[config.mk]
export PLATFORM = ihp-sg13g2
export DESIGN_NAME = dbus_arbiter_flat
export DESIGN_NICKNAME = d
export VERILOG_FILES = /design/src/rtl/dbus_pkg.sv /design/src/rtl/dbus_arbiter_if.sv /design/src/rtl/rr_arbiter2.sv /design/src/rtl/dbus_arbiter.sv /design/src/flat_wrapper.sv
export SDC_FILE = /design/constraint.sdc
export NUM_CORES = 1
export LEC_CHECK = 0
export ABC_AREA = 0
export BUFFER_PORTS_ARGS = -buffer_cell sg13g2_buf_2
export CAP_MARGIN = 20
export CELL_PAD_IN_SITES_DETAIL_PLACEMENT = 1
export CELL_PAD_IN_SITES_GLOBAL_PLACEMENT = 1
export CORE_MARGIN = 22
export CORE_UTILIZATION = 42
export CTS_CLUSTER_DIAMETER = 150
export DETAILED_ROUTE_END_ITERATION = 8
export GPL_TIMING_DRIVEN = 0
export PLACE_DENSITY = 0.93
export SLEW_MARGIN = 20
export SYNTH_ARGS = -nofsm -noshare
export SYNTH_HDL_FRONTEND = slang
export SYNTH_HIERARCHICAL = 1
export SYNTH_SLANG_ARGS = --single-unit
[constraint.sdc]
create_clock -name clk -period 6.9 [get_ports clk]
set_input_delay 1.38 -clock clk [delete_from_list [all_inputs] [get_ports clk]]
set_output_delay 1.38 -clock clk [all_outputs]
set_load 0.01 [all_outputs]
[src/rtl/dbus_pkg.sv]
// Shared types and defaults for the two-master data RAM arbiter.
package dbus_pkg;

    localparam int ADDR_W_DEF  = 32;
    localparam int DATA_W_DEF  = 32;
    localparam int TIMEOUT_DEF = 16;

    typedef enum logic [1:0] {
        IDLE = 2'd0,
        BUSY = 2'd1,
        RESP = 2'd2
    } state_t;

    typedef logic mst_idx_t;

    localparam logic [DATA_W_DEF/8-1:0] WSTRB_READ = '0;

endpackage

[src/rtl/dbus_arbiter_if.sv]
// Bundle of both master request ports and the shared RAM port.
interface dbus_arbiter_if
    import dbus_pkg::*;
#(
    parameter int ADDR_W = ADDR_W_DEF,
    parameter int DATA_W = DATA_W_DEF
);
    localparam int STRB_W = DATA_W / 8;

    logic              m0_req;
    logic [ADDR_W-1:0] m0_addr;
    logic [DATA_W-1:0] m0_wdata;
    logic [STRB_W-1:0] m0_wstrb;
    logic              m0_done;
    logic [DATA_W-1:0] m0_rdata;
    logic              m0_err;

    logic              m1_req;
    logic [ADDR_W-1:0] m1_addr;
    logic [DATA_W-1:0] m1_wdata;
    logic [STRB_W-1:0] m1_wstrb;
    logic              m1_done;
    logic [DATA_W-1:0] m1_rdata;
    logic              m1_err;

    logic              mem_req;
    logic [ADDR_W-1:0] mem_addr;
    logic [DATA_W-1:0] mem_wdata;
    logic [STRB_W-1:0] mem_wstrb;
    logic              mem_ack;
    logic [DATA_W-1:0] mem_rdata;

    // Arbiter view: serves the masters, drives the RAM.
    modport slave (
        input  m0_req, m0_addr, m0_wdata, m0_wstrb,
        output m0_done, m0_rdata, m0_err,
        input  m1_req, m1_addr, m1_wdata, m1_wstrb,
        output m1_done, m1_rdata, m1_err,
        output mem_req, mem_addr, mem_wdata, mem_wstrb,
        input  mem_ack, mem_rdata
    );

    // Environment view: requesting masters plus the RAM.
    modport master (
        output m0_req, m0_addr, m0_wdata, m0_wstrb,
        input  m0_done, m0_rdata, m0_err,
        output m1_req, m1_addr, m1_wdata, m1_wstrb,
        input  m1_done, m1_rdata, m1_err,
        input  mem_req, mem_addr, mem_wdata, mem_wstrb,
        output mem_ack, mem_rdata
    );

endinterface

[src/rtl/rr_arbiter2.sv]
// Two-way round-robin arbiter; the last-grant pointer moves only on a strobed grant.
module rr_arbiter2
    import dbus_pkg::*;
(
    input  logic       clk,
    input  logic       reset,
    input  logic [1:0] req_i,
    input  logic       grant_en_i,
    output logic [1:0] gnt_o
);

    mst_idx_t last_q;

    // Reset value 1 means master 0 wins the first tie.
    always_comb begin
        gnt_o = req_i;
        if (req_i == 2'b11) begin
            gnt_o = last_q ? 2'b01 : 2'b10;
        end
    end

    always_ff @(posedge clk or posedge reset) begin
        if (reset) begin
            last_q <= 1'b1;
        end else if (grant_en_i && (|req_i)) begin
            last_q <= gnt_o[1];
        end
    end

endmodule

[src/rtl/dbus_arbiter.sv]
// Two-master, one-slave data RAM arbiter with round-robin grant and done pulses.
// Optional BUSY watchdog enabled by defining DBUS_TIMEOUT_EN.
module dbus_arbiter
    import dbus_pkg::*;
#(
    parameter int ADDR_W  = ADDR_W_DEF,
    parameter int DATA_W  = DATA_W_DEF,
    parameter int TIMEOUT = TIMEOUT_DEF
) (
    input  logic         clk,
    input  logic         reset,
    dbus_arbiter_if.slave bus,
    output logic         busy
);

    localparam int STRB_W = DATA_W / 8;

    if (TIMEOUT < 2) begin : g_timeout_range
        $error("dbus_arbiter: TIMEOUT must be at least 2");
    end

    state_t            state_q;
    mst_idx_t          gnt_idx_q;
    logic              mem_req_q;
    logic [ADDR_W-1:0] mem_addr_q;
    logic [DATA_W-1:0] mem_wdata_q;
    logic [STRB_W-1:0] mem_wstrb_q;
    logic [1:0]        done_q;
    logic [DATA_W-1:0] rdata0_q;
    logic [DATA_W-1:0] rdata1_q;
    logic              busy_q;

    logic [1:0]        req;
    logic [1:0]        gnt;
    logic              grant_en;
    logic              expire;
    logic [DATA_W-1:0] rdata_d;

    assign req      = {bus.m1_req, bus.m0_req};
    assign grant_en = (state_q == IDLE);

    rr_arbiter2 u_rr (
        .clk        (clk),
        .reset      (reset),
        .req_i      (req),
        .grant_en_i (grant_en),
        .gnt_o      (gnt)
    );

`ifdef DBUS_TIMEOUT_EN
    localparam int              CNT_W    = $clog2(TIMEOUT + 1);
    localparam logic [CNT_W-1:0] CNT_LAST = CNT_W'(TIMEOUT - 1);

    logic [CNT_W-1:0] cnt_q;
    logic [1:0]       err_q;
    logic             err_d;

    assign expire = (cnt_q == CNT_LAST);
    assign err_d  = ~bus.mem_ack;
`else
    assign expire = 1'b0;
`endif

    // Writes and timeouts return zero data.
    assign rdata_d = (bus.mem_ack && (mem_wstrb_q == STRB_W'(WSTRB_READ))) ? bus.mem_rdata : '0;

    always_ff @(posedge clk or posedge reset) begin
        if (reset) begin
            state_q     <= IDLE;
            gnt_idx_q   <= 1'b0;
            mem_req_q   <= 1'b0;
            mem_addr_q  <= '0;
            mem_wdata_q <= '0;
            mem_wstrb_q <= '0;
            done_q      <= 2'b00;
            rdata0_q    <= '0;
            rdata1_q    <= '0;
            busy_q      <= 1'b0;
`ifdef DBUS_TIMEOUT_EN
            cnt_q       <= '0;
            err_q       <= 2'b00;
`endif
        end else begin
            done_q <= 2'b00;
            case (state_q)
                IDLE: begin
                    if (|req) begin
                        mem_addr_q  <= gnt[0] ? bus.m0_addr  : bus.m1_addr;
                        mem_wdata_q <= gnt[0] ? bus.m0_wdata : bus.m1_wdata;
                        mem_wstrb_q <= gnt[0] ? bus.m0_wstrb : bus.m1_wstrb;
                        gnt_idx_q   <= gnt[1];
                        mem_req_q   <= 1'b1;
                        busy_q      <= 1'b1;
                        state_q     <= BUSY;
`ifdef DBUS_TIMEOUT_EN
                        cnt_q       <= '0;
`endif
                    end
                end
                BUSY: begin
                    // An ack coinciding with expiry completes normally.
                    if (bus.mem_ack || expire) begin
                        mem_req_q         <= 1'b0;
                        done_q[gnt_idx_q] <= 1'b1;
                        state_q           <= RESP;
                        if (gnt_idx_q) begin
                            rdata1_q <= rdata_d;
                        end else begin
                            rdata0_q <= rdata_d;
                        end
`ifdef DBUS_TIMEOUT_EN
                        err_q[gnt_idx_q] <= err_d;
                    end else begin
                        cnt_q <= cnt_q + CNT_W'(1);
`endif
                    end
                end
                RESP: begin
                    busy_q  <= 1'b0;
                    state_q <= IDLE;
                end
                default: begin
                    state_q <= IDLE;
                end
            endcase
        end
    end

    assign bus.mem_req   = mem_req_q;
    assign bus.mem_addr  = mem_addr_q;
    assign bus.mem_wdata = mem_wdata_q;
    assign bus.mem_wstrb = mem_wstrb_q;
    assign bus.m0_done   = done_q[0];
    assign bus.m1_done   = done_q[1];
    assign bus.m0_rdata  = rdata0_q;
    assign bus.m1_rdata  = rdata1_q;
`ifdef DBUS_TIMEOUT_EN
    assign bus.m0_err    = err_q[0];
    assign bus.m1_err    = err_q[1];
`else
    assign bus.m0_err    = 1'b0;
    assign bus.m1_err    = 1'b0;
`endif
    assign busy          = busy_q;

endmodule

[src/flat_wrapper.sv]
// flat-port wrapper written by rule: the top's interface ports become plain ports
module dbus_arbiter_flat import dbus_pkg::*;
#(
    parameter int ADDR_W  = ADDR_W_DEF,
    parameter int DATA_W  = DATA_W_DEF,
    parameter int TIMEOUT = TIMEOUT_DEF
)
  (clk, reset, busy, bus_m0_req, bus_m0_addr, bus_m0_wdata, bus_m0_wstrb, bus_m0_done, bus_m0_rdata, bus_m0_err, bus_m1_req, bus_m1_addr, bus_m1_wdata, bus_m1_wstrb, bus_m1_done, bus_m1_rdata, bus_m1_err, bus_mem_req, bus_mem_addr, bus_mem_wdata, bus_mem_wstrb, bus_mem_ack, bus_mem_rdata);
  dbus_arbiter_if #(.ADDR_W(ADDR_W), .DATA_W(DATA_W)) bus_i ();
  input  logic clk;
  input  logic reset;
  output logic busy;
  input wire logic [$bits(bus_i.m0_req)-1:0] bus_m0_req;
  input wire logic [$bits(bus_i.m0_addr)-1:0] bus_m0_addr;
  input wire logic [$bits(bus_i.m0_wdata)-1:0] bus_m0_wdata;
  input wire logic [$bits(bus_i.m0_wstrb)-1:0] bus_m0_wstrb;
  output wire logic [$bits(bus_i.m0_done)-1:0] bus_m0_done;
  output wire logic [$bits(bus_i.m0_rdata)-1:0] bus_m0_rdata;
  output wire logic [$bits(bus_i.m0_err)-1:0] bus_m0_err;
  input wire logic [$bits(bus_i.m1_req)-1:0] bus_m1_req;
  input wire logic [$bits(bus_i.m1_addr)-1:0] bus_m1_addr;
  input wire logic [$bits(bus_i.m1_wdata)-1:0] bus_m1_wdata;
  input wire logic [$bits(bus_i.m1_wstrb)-1:0] bus_m1_wstrb;
  output wire logic [$bits(bus_i.m1_done)-1:0] bus_m1_done;
  output wire logic [$bits(bus_i.m1_rdata)-1:0] bus_m1_rdata;
  output wire logic [$bits(bus_i.m1_err)-1:0] bus_m1_err;
  output wire logic [$bits(bus_i.mem_req)-1:0] bus_mem_req;
  output wire logic [$bits(bus_i.mem_addr)-1:0] bus_mem_addr;
  output wire logic [$bits(bus_i.mem_wdata)-1:0] bus_mem_wdata;
  output wire logic [$bits(bus_i.mem_wstrb)-1:0] bus_mem_wstrb;
  input wire logic [$bits(bus_i.mem_ack)-1:0] bus_mem_ack;
  input wire logic [$bits(bus_i.mem_rdata)-1:0] bus_mem_rdata;
  assign bus_i.m0_req = bus_m0_req;
  assign bus_i.m0_addr = bus_m0_addr;
  assign bus_i.m0_wdata = bus_m0_wdata;
  assign bus_i.m0_wstrb = bus_m0_wstrb;
  assign bus_m0_done = bus_i.m0_done;
  assign bus_m0_rdata = bus_i.m0_rdata;
  assign bus_m0_err = bus_i.m0_err;
  assign bus_i.m1_req = bus_m1_req;
  assign bus_i.m1_addr = bus_m1_addr;
  assign bus_i.m1_wdata = bus_m1_wdata;
  assign bus_i.m1_wstrb = bus_m1_wstrb;
  assign bus_m1_done = bus_i.m1_done;
  assign bus_m1_rdata = bus_i.m1_rdata;
  assign bus_m1_err = bus_i.m1_err;
  assign bus_mem_req = bus_i.mem_req;
  assign bus_mem_addr = bus_i.mem_addr;
  assign bus_mem_wdata = bus_i.mem_wdata;
  assign bus_mem_wstrb = bus_i.mem_wstrb;
  assign bus_i.mem_ack = bus_mem_ack;
  assign bus_i.mem_rdata = bus_mem_rdata;
  dbus_arbiter #(.ADDR_W(ADDR_W), .DATA_W(DATA_W), .TIMEOUT(TIMEOUT)) u_core (.clk(clk), .reset(reset), .bus(bus_i), .busy(busy));
endmodule
==> metrics.csv, run 1 <==
stage,metric,value,unit
placed_design,GPL Wtd Cong,0.645,
floorplan,Die X,210,um
floorplan,initial core utilization,43.0,%
critical_path,worst-path fanout max,8,
synthesis,cell area after synthesis,11600,um2
layout,most frequent cells in the layout,"323 x buf_2, 145 x mux2_1, 140 x dfrbpq_1, 113 x o21ai_1, 78 x buf_1",
critical_path,CP startpoint,bus_m0_req,
clock_tree,H-tree levels,5,
placed_design,Detailed Place HPWL,28600,um
floorplan,Die H,210,um
drt,DR iter-0 viols,242,
power,Worst VDD drop,1850,uV
layout,final design utilization,60.9,%
synthesis,Cell variety after synth,24,
drt,Metal3 Wirelength,17400,um
critical_path,startpoint types,primary input,
placed_design,Post-Place Setup Slack,3.99,ns
sta,Hold WS,0.291,ns
power,switching share of power,24.5,%
drt,via count,5577,
power,P_leak,705,nW
synthesis,post-synth top area share,59.3,%
layout,area delta synth->final,41.7,%
placed_design,Placed Cells,874,
clock_tree,worst-skew pair later-pin latency,0.37,ns
power,Cell Int Power,2.61,mW
global_route,first-pass GRT wire length,53400,um
critical_path,nature of the critical path endpoint,flip-flop,
power,Psw,0.850,mW
critical_path,Worst Path Arrival,2.79,ns
sta,slew at the pin closest to its max-slew limit,0.349,ns
sta,Pins Over Slew Limit,0,
floorplan,die area,44100,um2
critical_path,CP Class,in2reg,
layout,multi-input logic area,4140,um2
floorplan,core area,26900,um2
hold_path,Hold Path Class,reg2reg,
clock_tree,"CTS clk-pin slew, worst paths",0.03,ns
drt,Metal4 wire len,837,um
floorplan,Std-Cell Rows,43,
power,power density cells,211,nW/um2
floorplan,io pins,311,
clock_tree,CTS tree,built,
synthesis,"area leader, netlist",dfrbpq_1,
clock_tree,# hold bufs at CTS,0,
sta,pins over their fanout limit,1,
power,Clock power frac,28.7,%
drt,final WL,36900,um
global_route,vias in the first global route,6387,
sta,final-report hold violation count,0,
sta,slew margin rel.,86.1,%
hold_path,hold path start,u_core/busy,
layout,Fill cells,1659,
layout,"most common cell after layout, fill and taps aside",buf_2,
drt,Metal2 Routed Length,18600,um
sta,skew final,0.00726,ns
global_route,initial antenna violation count,0,
global_route,total grt overflow,0,
critical_path,CP required,7.14,ns
drt,DRC,0,
synthesis,Mean Syn Cell Area,23.1,um2
power,combinational share of power,26.0,%
sta,fin crit share,36.9,%
drt,First-pass DRT Iterations,4,
critical_path,Reg-to-Reg Start,u_core/u_rr/last_q,
clock_tree,Setup Buffers After CTS,0,
synthesis,Synth warnings,5,
sta,Sum Neg Setup Slack,0,ns
sta,Fmax,0.393,GHz
layout,layout net count,1098,
sta,unrepaired setup endpoints after global routing,no,
synthesis,largest cells by area after synthesis,"dfrbpq_1 59%, mux2_1 23%, o21ai_1 8.9%",
layout,fraction of layout cells with a size suffix above 1,41.7,%
sta,Final setup viols,0,
synthesis,sequential area share after synthesis,59.3,%
status,violated checks,fanout limit,
global_route,largest net degree at the start of global routing,17,
clock_tree,CTS Root Cell,buf_8,
global_route,All-Layer GR Usage,11.0,%
layout,Antenna Cells,0,
clock_tree,TritonCTS Buffers,49,
floorplan,tap cells,0,
drt,WL per Instance,39.4,um
drt,Final ANT Viol Nets,0,
power,Reg power frac,45.4,%
status,outcome,"complete, but fails checks",
clock_tree,clk buf depth,3,
sta,final worst slack,4.36,ns
synthesis,Post-Syn Instances,502,
layout,register area,6860,um2
layout,final cell count without fillers,935,
placed_design,PortBufs,308,
synthesis,#FFs+latches synth,140,
drt,routed vias/inst,5.96,
sta,final worst path period need,2.54,ns
clock_tree,CTS sink cnt,140,
clock_tree,CTS resizes,0,
flow_run,Max Cap Viol,0,
kinds of logic (layout without fill, tap and decap cells):
group	after synthesis	count (layout)	synth area share, %
other	1	2	0.0627
buffers and inverters	53	485	4.88
AO/OA/AOI/OAI	117	117	9.22
multiplexers	145	145	22.7
flip-flops	140	140	59.3
AND/OR/NAND/NOR	46	46	3.84
worst paths after layout:
check	end	slack, ns	depth (start not counted)
max in group asynchronous	u_core/bus.m1_rdata[15]	4.79	6
min in group asynchronous	u_core/u_rr/last_q	1.23	2
worst max register to register	u_core/bus.mem_wstrb[2]	5.29	8
worst min register to register	u_core/busy	0.29	2
worst min-delay path	u_core/busy	0.29	2
worst max-delay path	u_core/bus.mem_wstrb[2]	4.36	10
worst max-delay path, cell delays in order:
cell     delay (ns)
buf_2          0.08
inv_1          0.04
a21oi_1        0.07
buf_2          0.12
buf_4          0.12
buf_1          0.24
buf_4          0.18
buf_1          0.21
mux2_1         0.23
mux2_1         0.12
state kept, by name, summed over array words and instances, names as in the netlist:
name,flops
u_core/bus.m0_rdata,32
u_core/bus.m1_rdata,32
u_core/bus.mem_addr,32
u_core/bus.mem_wdata,32
u_core/bus.mem_wstrb,4
u_core/done_q,2
u_core/state_q,2
u_core/bus.mem_req,1
u_core/busy,1
u_core/gnt_idx_q,1
u_core/u_rr/last_q,1
stage by stage:
stage / total power, mW / instance area (um2)
2_1_floorplan: 2.04 / 11600
3_3_place_gp: 2.41 / 14400
3_5_place_dp: 2.46 / 14800
4_1_cts: 3.48 / 16400
5_1_grt: 3.61 / 16400
6_report: 3.47 / 16400
power by group through the flow:
stage | clock, mW | sequential, mW | combinational, mW
after global routing | 1.04 | 1.59 | 0.968
final | 0.993 | 1.57 | 0.900
after detailed placement | 0 | 1.57 | 0.896
after floorplan | 0 | 1.61 | 0.436
after CTS | 1.00 | 1.57 | 0.906
after global placement | 0 | 1.57 | 0.833
cell usage after synthesis:
library cell	number
nor3_2	1
inv_1	7
a21o_1	1
buf_2	15
nand3_1	29
a21oi_1	2
a22oi_1	1
buf_1	15
and2_1	1
o21ai_1	113
nor2b_1	2
tielo	1
and3_1	4
nand2b_1	1
mux2_1	145
or2_1	2
buf_8	7
inv_2	2
nor2_1	2
nand2b_2	1
nand3b_1	1
dfrbpq_1	140
nor3_1	2
buf_4	7
per-layer routing:
layer | GRT usage (%) | up-vias | share of wire (%)
Metal5 | 0 | - | 0
Metal4 | 0 | 0 | 2.3
Metal3 | 18.5 | 120 | 47
Metal2 | 26.5 | 2682 | 50
Metal1 | - | 2775 | -
layout make-up:
type	instances	area share, %
plain buffers	44	3.12
clock buffers	49	9.17
clock inverters	12	0.398
inverters	9	0.321
multi-input cells	308	25.3
flip-flops and latches	140	41.8
tie cells	2	0.0885
repair buffers	371	19.8
Power figures use the tool's default switching activity.
==> run 2: changes to the inputs <==
Settings changed: CORE_UTILIZATION 42 to 39, PLACE_DENSITY 0.93 to 0.87.
Clock period 6.9 ns to 2.65 ns, I/O delays scaled along.
==> run 2 against run 1 <==
The run still ends with fanout limit unresolved. Flip-flop and latch count stayed put. Setup slack lost 3.4 ns. Sequential power rose to 2.6 times the previous value. Critical path type unchanged. Critical endpoint is now u_core/bus.mem_wdata[0]. Largest power group unchanged.
==> metrics.csv, run 2 (same netlist as run 1, synthesis figures left out) <==
stage,metric,value,unit,change
drt,WL per Instance,38.3,um,-2.9%
drt,First-pass DRT Iterations,4,,unchanged
placed_design,placed cell area,14800,um2,about the same
critical_path,CP required,2.89,ns,-4.25 ns
clock_tree,TritonCTS Buffers,49,,unchanged
sta,unrepaired setup endpoints after global routing,no,,
floorplan,Die X,216,um,+3.0%
critical_path,Reg-to-Reg Start,u_core/u_rr/last_q,,
drt,routed vias/inst,5.75,,-3.6%
drt,Final ANT Viol Nets,0,,unchanged
placed_design,Post-Place Setup Slack,0.537,ns,-3.45 ns
global_route,total grt overflow,0,,unchanged
layout,"Design Area, Final",16400,um2,about the same
sta,Pins Over Slew Limit,0,,unchanged
hold_path,hold path start,u_core/bus.m1_rdata[17],,
clock_tree,CTS Root Cell,buf_8,,
critical_path,R2R setup slack,1.01,ns,-4.28 ns
layout,register area,6860,um2,unchanged
sta,fin crit share,65.0,%,
clock_tree,CTS resizes,0,,unchanged
sta,final-report hold violation count,0,,unchanged
sta,slew at the pin closest to its max-slew limit,0.365,ns,+0.0164 ns
sta,Final setup viols,0,,unchanged
drt,DRC,0,,unchanged
clock_tree,H-tree levels,5,,unchanged
layout,final cell count without fillers,936,,+0.11%
placed_design,GPL Wtd Cong,0.638,,-1.1%
clock_tree,Setup Buffers After CTS,0,,unchanged
flow_run,Max Cap Viol,0,,unchanged
drt,DR iter-0 viols,190,,-21%
clock_tree,clk buf depth,3,,unchanged
sta,Fmax,0.581,GHz,
global_route,All-Layer GR Usage,10.1,%,-0.96 points
power,power density cells,546,nW/um2,+160%
floorplan,Die H,216,um,+3.0%
global_route,vias in the first global route,6191,,-3.1%
floorplan,Std-Cell Rows,45,,+4.7%
floorplan,tap cells,0,,unchanged
floorplan,initial core utilization,39.6,%,-3.4 points
global_route,largest net degree at the start of global routing,17,,unchanged
global_route,initial antenna violation count,0,,unchanged
clock_tree,"CTS clk-pin slew, worst paths",0.02,ns,about the same
layout,layout net count,1099,,+0.091%
placed_design,Detailed Place HPWL,29100,um,+1.9%
layout,Antenna Cells,0,,unchanged
drt,final WL,35800,um,-2.8%
status,outcome,"complete, but fails checks",,
placed_design,PortBufs,308,,unchanged
critical_path,Worst Path Arrival,1.96,ns,-0.83 ns
layout,most frequent cells in the layout,"323 x buf_2, 145 x mux2_1, 140 x dfrbpq_1, 113 x o21ai_1, 79 x buf_1",,
hold_path,hold path endpoint,u_core/bus.m1_rdata[17],,
critical_path,nature of the critical path endpoint,flip-flop,,
sta,skew final,0.00664,ns,-0.000614 ns
power,Worst VDD drop,4990,uV,+170%
hold_path,WHS Path Cells,2,,unchanged
clock_tree,CTS tree,built,,
critical_path,worst-path fanout max,8,,unchanged
layout,"most common cell after layout, fill and taps aside",buf_2,,
layout,Fill cells,1861,,+12%
floorplan,core area,29200,um2,+8.6%
global_route,first-pass GRT wire length,51800,um,-3.0%
layout,multi-input logic area,4140,um2,unchanged
layout,area delta synth->final,41.8,%,about the same
power,P_leak,850,nW,+20%
clock_tree,# hold bufs at CTS,0,,unchanged
critical_path,FF-to-FF path depth,8,,unchanged
sta,pins over their fanout limit,1,,unchanged
sta,final worst slack,0.929,ns,-3.43 ns
layout,fraction of layout cells with a size suffix above 1,41.8,%,+0.062 points
sta,Sum Neg Setup Slack,0,ns,unchanged
critical_path,R2R Path End,u_core/bus.mem_wdata[0],,
clock_tree,CTS sink cnt,140,,unchanged
sta,final worst path period need,1.72,ns,
drt,via count,5384,,-3.5%
floorplan,io pins,311,,unchanged
hold_path,Hold Path Class,reg2reg,,
critical_path,CP Class,in2reg,,
clock_tree,worst-skew pair later-pin latency,0.37,ns,about the same
placed_design,Placed Cells,875,,+0.11%
critical_path,startpoint types,primary input,,
status,violated checks,fanout limit,,
floorplan,die area,46800,um2,+6.1%
sta,slew margin rel.,85.4,%,-0.65 points
## run 2: power by group
group | total (mW) | switching, mW | internal (mW)
Sequential | 4.07 | 0.248 | 3.82
Clock | 2.56 | 0.763 | 1.80
Combinational | 2.33 | 1.14 | 1.19
Total | 8.97 | 2.16 | 6.81
## run 2: worst max-delay path, cell delays in order
cell and delay [ns]:
buf_2 0.08, inv_1 0.04, a21oi_1 0.06, buf_2 0.13
buf_4 0.13, buf_1 0.24, buf_4 0.19, buf_1 0.23
mux2_1 0.22, mux2_1 0.12
## run 2: metal layers
layer | track usage (%) | vias to the layer above | wire length (um) | part of all wire, %
Metal5 | 0 | - | 0 | 0
Metal4 | 0 | 0 | 128 | 0.36
Metal3 | 18.2 | 44 | 18400 | 51
Metal2 | 22.5 | 2554 | 17300 | 48
Metal1 | - | 2786 | - | -
## run 2: cell type report
class	instances	area share [%]
multi-input combinational	308	25.2
buffer	44	3.12
inverter	9	0.332
clock buffer	49	9.17
timing repair buffer	372	19.9
clock inverter	12	0.398
tie	2	0.0885
sequential	140	41.8
## run 2: how the worst max path moves through the flow
stage / endpoint / slack (ns) / depth (start not counted) / start
floorplan: u_core/bus.m0_rdata[0] / 0.70 / 1 / reset
global placement: u_core/bus.m1_rdata[12] / 0.17 / 2 / reset
detailed placement: u_core/bus.mem_wdata[0] / 0.54 / 10 / bus_m0_req
CTS: u_core/bus.mem_wdata[0] / 0.91 / 10 / bus_m0_req
global route: u_core/bus.mem_wdata[0] / 0.82 / 10 / bus_m0_req
finish: u_core/bus.mem_wdata[0] / 0.93 / 10 / bus_m0_req
## run 2: per-stage QoR
stage	hold slack [ns]	total power, mW	utilization, %
2_1_floorplan	0.280	5.31	-
3_3_place_gp	0.280	6.26	49.2
3_5_place_dp	0.283	6.42	50.8
4_1_cts	0.290	9.01	56.1
5_1_grt	0.303	9.34	56.1
6_report	0.291	8.97	56.1
==> run 3: changes to the inputs <==
Settings changed: ABC_AREA 0 to 1, CORE_UTILIZATION 39 to 35, PLACE_DENSITY 0.87 to 0.84.
Clock period 2.65 ns to 1.5 ns, I/O delays scaled along.
==> run 3 against run 2 <==
The flow still finishes with violations (fanout limit). Via count increased by 31%. Total power increased by 74%. Wire length increased by 15%. First-iteration DRC count increased by 59%. Clock-buffer cell count unchanged. Die area increased by 24%. Cell count increased by 43%. Clock skew increased by 0.0027 ns. Core utilization decreased by 7.4 points. Register-to-register slack got worse by 0.92 ns.
==> metrics.csv, run 3 <==
stage,metric,value,unit,change
synthesis,Mean Syn Cell Area,15.2,um2,-34%
synthesis,cell area after synthesis,13600,um2,+17%
layout,area delta synth->final,36.4,%,
clock_tree,clk buf depth,3,,unchanged
global_route,first-pass GRT wire length,59900,um,+15%
hold_path,hold path endpoint,u_core/state_q[0],,
placed_design,GPL Wtd Cong,0.647,,+1.5%
layout,Antenna Cells,0,,unchanged
synthesis,top-count cell post-synth,inv_1,,
critical_path,crit-path max cell delay,0.21,ns,-0.03 ns
critical_path,R2R setup slack,0.09,ns,-0.92 ns
layout,"most common cell after layout, fill and taps aside",buf_2,,
clock_tree,CTS sink cnt,140,,unchanged
floorplan,die area,58000,um2,+24%
sta,fin crit share,93.7,%,
floorplan,core area,37900,um2,+30%
critical_path,Reg-to-Reg Start,u_core/u_rr/last_q,,
hold_path,Hold Path Class,in2reg,,
clock_tree,CTS tree,built,,
synthesis,Post-Syn Instances,892,,+78%
critical_path,nature of the critical path endpoint,flip-flop,,
layout,final design utilization,48.8,%,-7.4 points
sta,Hold WS,0.120,ns,-0.171 ns
sta,final worst path period need,1.41,ns,
flow_run,Max Cap Viol,0,,unchanged
floorplan,Die H,241,um,+11%
power,total power draw,15.6,mW,+74%
sta,slew at the pin closest to its max-slew limit,0.288,ns,-0.0766 ns
drt,First-pass DRT Iterations,4,,unchanged
sta,slew margin rel.,88.5,%,+3.1 points
global_route,largest net degree at the start of global routing,17,,unchanged
critical_path,worst-path fanout max,8,,unchanged
sta,Fmax,0.711,GHz,
global_route,vias in the first global route,7835,,+27%
synthesis,Synth warnings,5,,unchanged
global_route,total grt overflow,0,,unchanged
synthesis,synth cell count leaders,"177 x inv_1, 142 x nand2_2, 140 x dfrbpq_1",,
placed_design,PortBufs,308,,unchanged
drt,Final ANT Viol Nets,0,,unchanged
clock_tree,TritonCTS Buffers,49,,unchanged
sta,pins over their fanout limit,1,,unchanged
drt,DRC,0,,unchanged
synthesis,#FFs+latches synth,140,,unchanged
synthesis,Cell variety after synth,20,,-17%
floorplan,tap cells,0,,unchanged
global_route,All-Layer GR Usage,9.23,%,-0.84 points
clock_tree,CTS Root Cell,buf_8,,
clock_tree,H-tree levels,5,,unchanged
critical_path,startpoint types,flip-flop,,
clock_tree,"CTS clk-pin slew, worst paths",0.03,ns,about the same
sta,skew final,0.00934,ns,+0.00270 ns
synthesis,"Top FF cell, synth",dfrbpq_1,,
drt,via count,7042,,+31%
status,outcome,"complete, but fails checks",,
drt,routed vias/inst,5.28,,-8.2%
global_route,initial antenna violation count,0,,unchanged
floorplan,initial core utilization,35.8,%,-3.8 points
hold_path,hold path start,bus_mem_ack,,
sta,unrepaired setup endpoints after global routing,no,,
clock_tree,worst-skew pair later-pin latency,0.37,ns,about the same
critical_path,CP required,1.74,ns,-1.15 ns
power,P_leak,1220,nW,+43%
synthesis,largest cells by area after synthesis,"dfrbpq_1 51%, nand2_2 11%, inv_1 7.1%",,
critical_path,slowest cell on the critical path,dfrbpq_1,,
drt,final WL,41200,um,+15%
hold_path,WHS Path Cells,2,,unchanged
critical_path,worst path cell trace,a21oi_1 > buf_4 > buf_4 > buf_4 > buf_2 > buf_2 > buf_2 > o21ai_1 > nor2_1 > a21oi_1,,
critical_path,R2R Path End,u_core/bus.mem_wdata[16],,
sta,final-report hold violation count,0,,unchanged
power,Worst VDD drop,10600,uV,+110%
sta,Final setup viols,0,,unchanged
critical_path,CP Class,reg2reg,,
synthesis,post-synth top area share,50.5,%,-8.7 points
sta,Pins Over Slew Limit,0,,unchanged
drt,WL per Instance,30.9,um,-19%
floorplan,Die X,241,um,+11%
floorplan,io pins,311,,unchanged
critical_path,Worst Path Arrival,1.64,ns,-0.32 ns
floorplan,Std-Cell Rows,51,,+13%
placed_design,Detailed Place HPWL,34100,um,+17%
layout,layout net count,1497,,+36%
status,violated checks,fanout limit,,
synthesis,"area leader, netlist",dfrbpq_1,,
critical_path,FF-to-FF path depth,10,,+2
drt,DR iter-0 viols,303,,+59%
layout,most frequent cells in the layout,"322 x buf_2, 188 x inv_1, 142 x nand2_2, 140 x dfrbpq_1, 124 x nand2_1",,
power,power density cells,842,nW/um2,+54%
layout,fraction of layout cells with a size suffix above 1,41.6,%,-0.17 points
synthesis,sequential area share after synthesis,50.5,%,-8.7 points
-- run 3: changes by cell type in the layout (fill, tap and decap cells not counted), moves of 27 or more --
cell / before / now
a21oi_1: 2 / 71
inv_1: 18 / 188
mux2_1: 145 / 0
nand2_1: 0 / 124
nand2_2: 0 / 142
nand3_1: 29 / 2
nor2_1: 2 / 70
nor3_1: 2 / 32
o21ai_1: 113 / 71
-- run 3: worst max-delay path by stage --
stage / start / end / depth (start not counted)
3_5_place_dp: bus_m0_req / u_core/bus.mem_wdata[2] / 12
3_3_place_gp: reset / u_core/bus.m0_rdata[14] / 2
4_1_cts: u_core/u_rr/last_q / u_core/bus.mem_wdata[1] / 10
6_report: u_core/u_rr/last_q / u_core/bus.mem_wdata[16] / 10
5_1_grt: u_core/u_rr/last_q / u_core/bus.mem_wdata[0] / 10
2_1_floorplan: reset / u_core/bus.m0_rdata[0] / 1
-- run 3: repair_timing --
item,CTS,global route
resized for setup,5,7
setup buffers,0,0
setup endpoints to repair,32,30
gates cloned,0,0
hold buffers,0,0
-- run 3: through the flow --
stage	TNS, ns	setup WS [ns]	cells	area (um2)
final	0	0.0944	1334	18500
after global routing	0	0.00901	1334	18500
after CTS	0	0.0116	1334	18500
after detailed placement	-13.18	-0.414	1273	16900
after global placement	-0.304	-0.0146	1201	16400
after floorplan	0	0.387	893	13600
-- run 3: cell type report --
class	instances	area, um2
flip-flops and latches	140	6860
tie cells	2	14.5
inverters	181	1060
multi-input cells	517	4610
plain buffers	53	1050
fillers	2716	19400
repair buffers	380	3350
clock inverters	12	65.3
clock buffers	49	1500
-- run 3: cells by family (layout without fill, tap and decap cells) --
| family | Yosys count | count (layout) | share of synthesized area (%) |
|---|---|---|---|
| buffers and inverters | 234 | 675 | 15.5 |
| other | 1 | 2 | 0.0535 |
| and+or+nand+nor | 373 | 373 | 24.3 |
| AOI/OAI and AO/OA | 144 | 144 | 9.67 |
| DFF | 140 | 140 | 50.5 |
-- run 3: where the power goes --
| group | switching [mW] | internal, mW | total, mW |
|---|---|---|---|
| Clock | 1.40 | 3.18 | 4.58 |
| Combinational | 2.36 | 1.75 | 4.12 |
| Sequential | 0.368 | 6.52 | 6.89 |
-- run 3: per-layer routing --
layer | GRT usage, % | wire length (um) | share of wire, %
Metal2 | 21.2 | 20400 | 50
Metal3 | 16.2 | 20300 | 49
Metal4 | 0.0902 | 511 | 1.2
Metal5 | 0 | 0 | 0
-- run 3: worst max-delay path, delay by kind of cell (launching register included) --
family	cells	cell delay [ns]
AOI/OAI and AO/OA	3	0.24
buffers and inverters	6	0.75
DFF	1	0.21
and+or+nand+nor	1	0.09
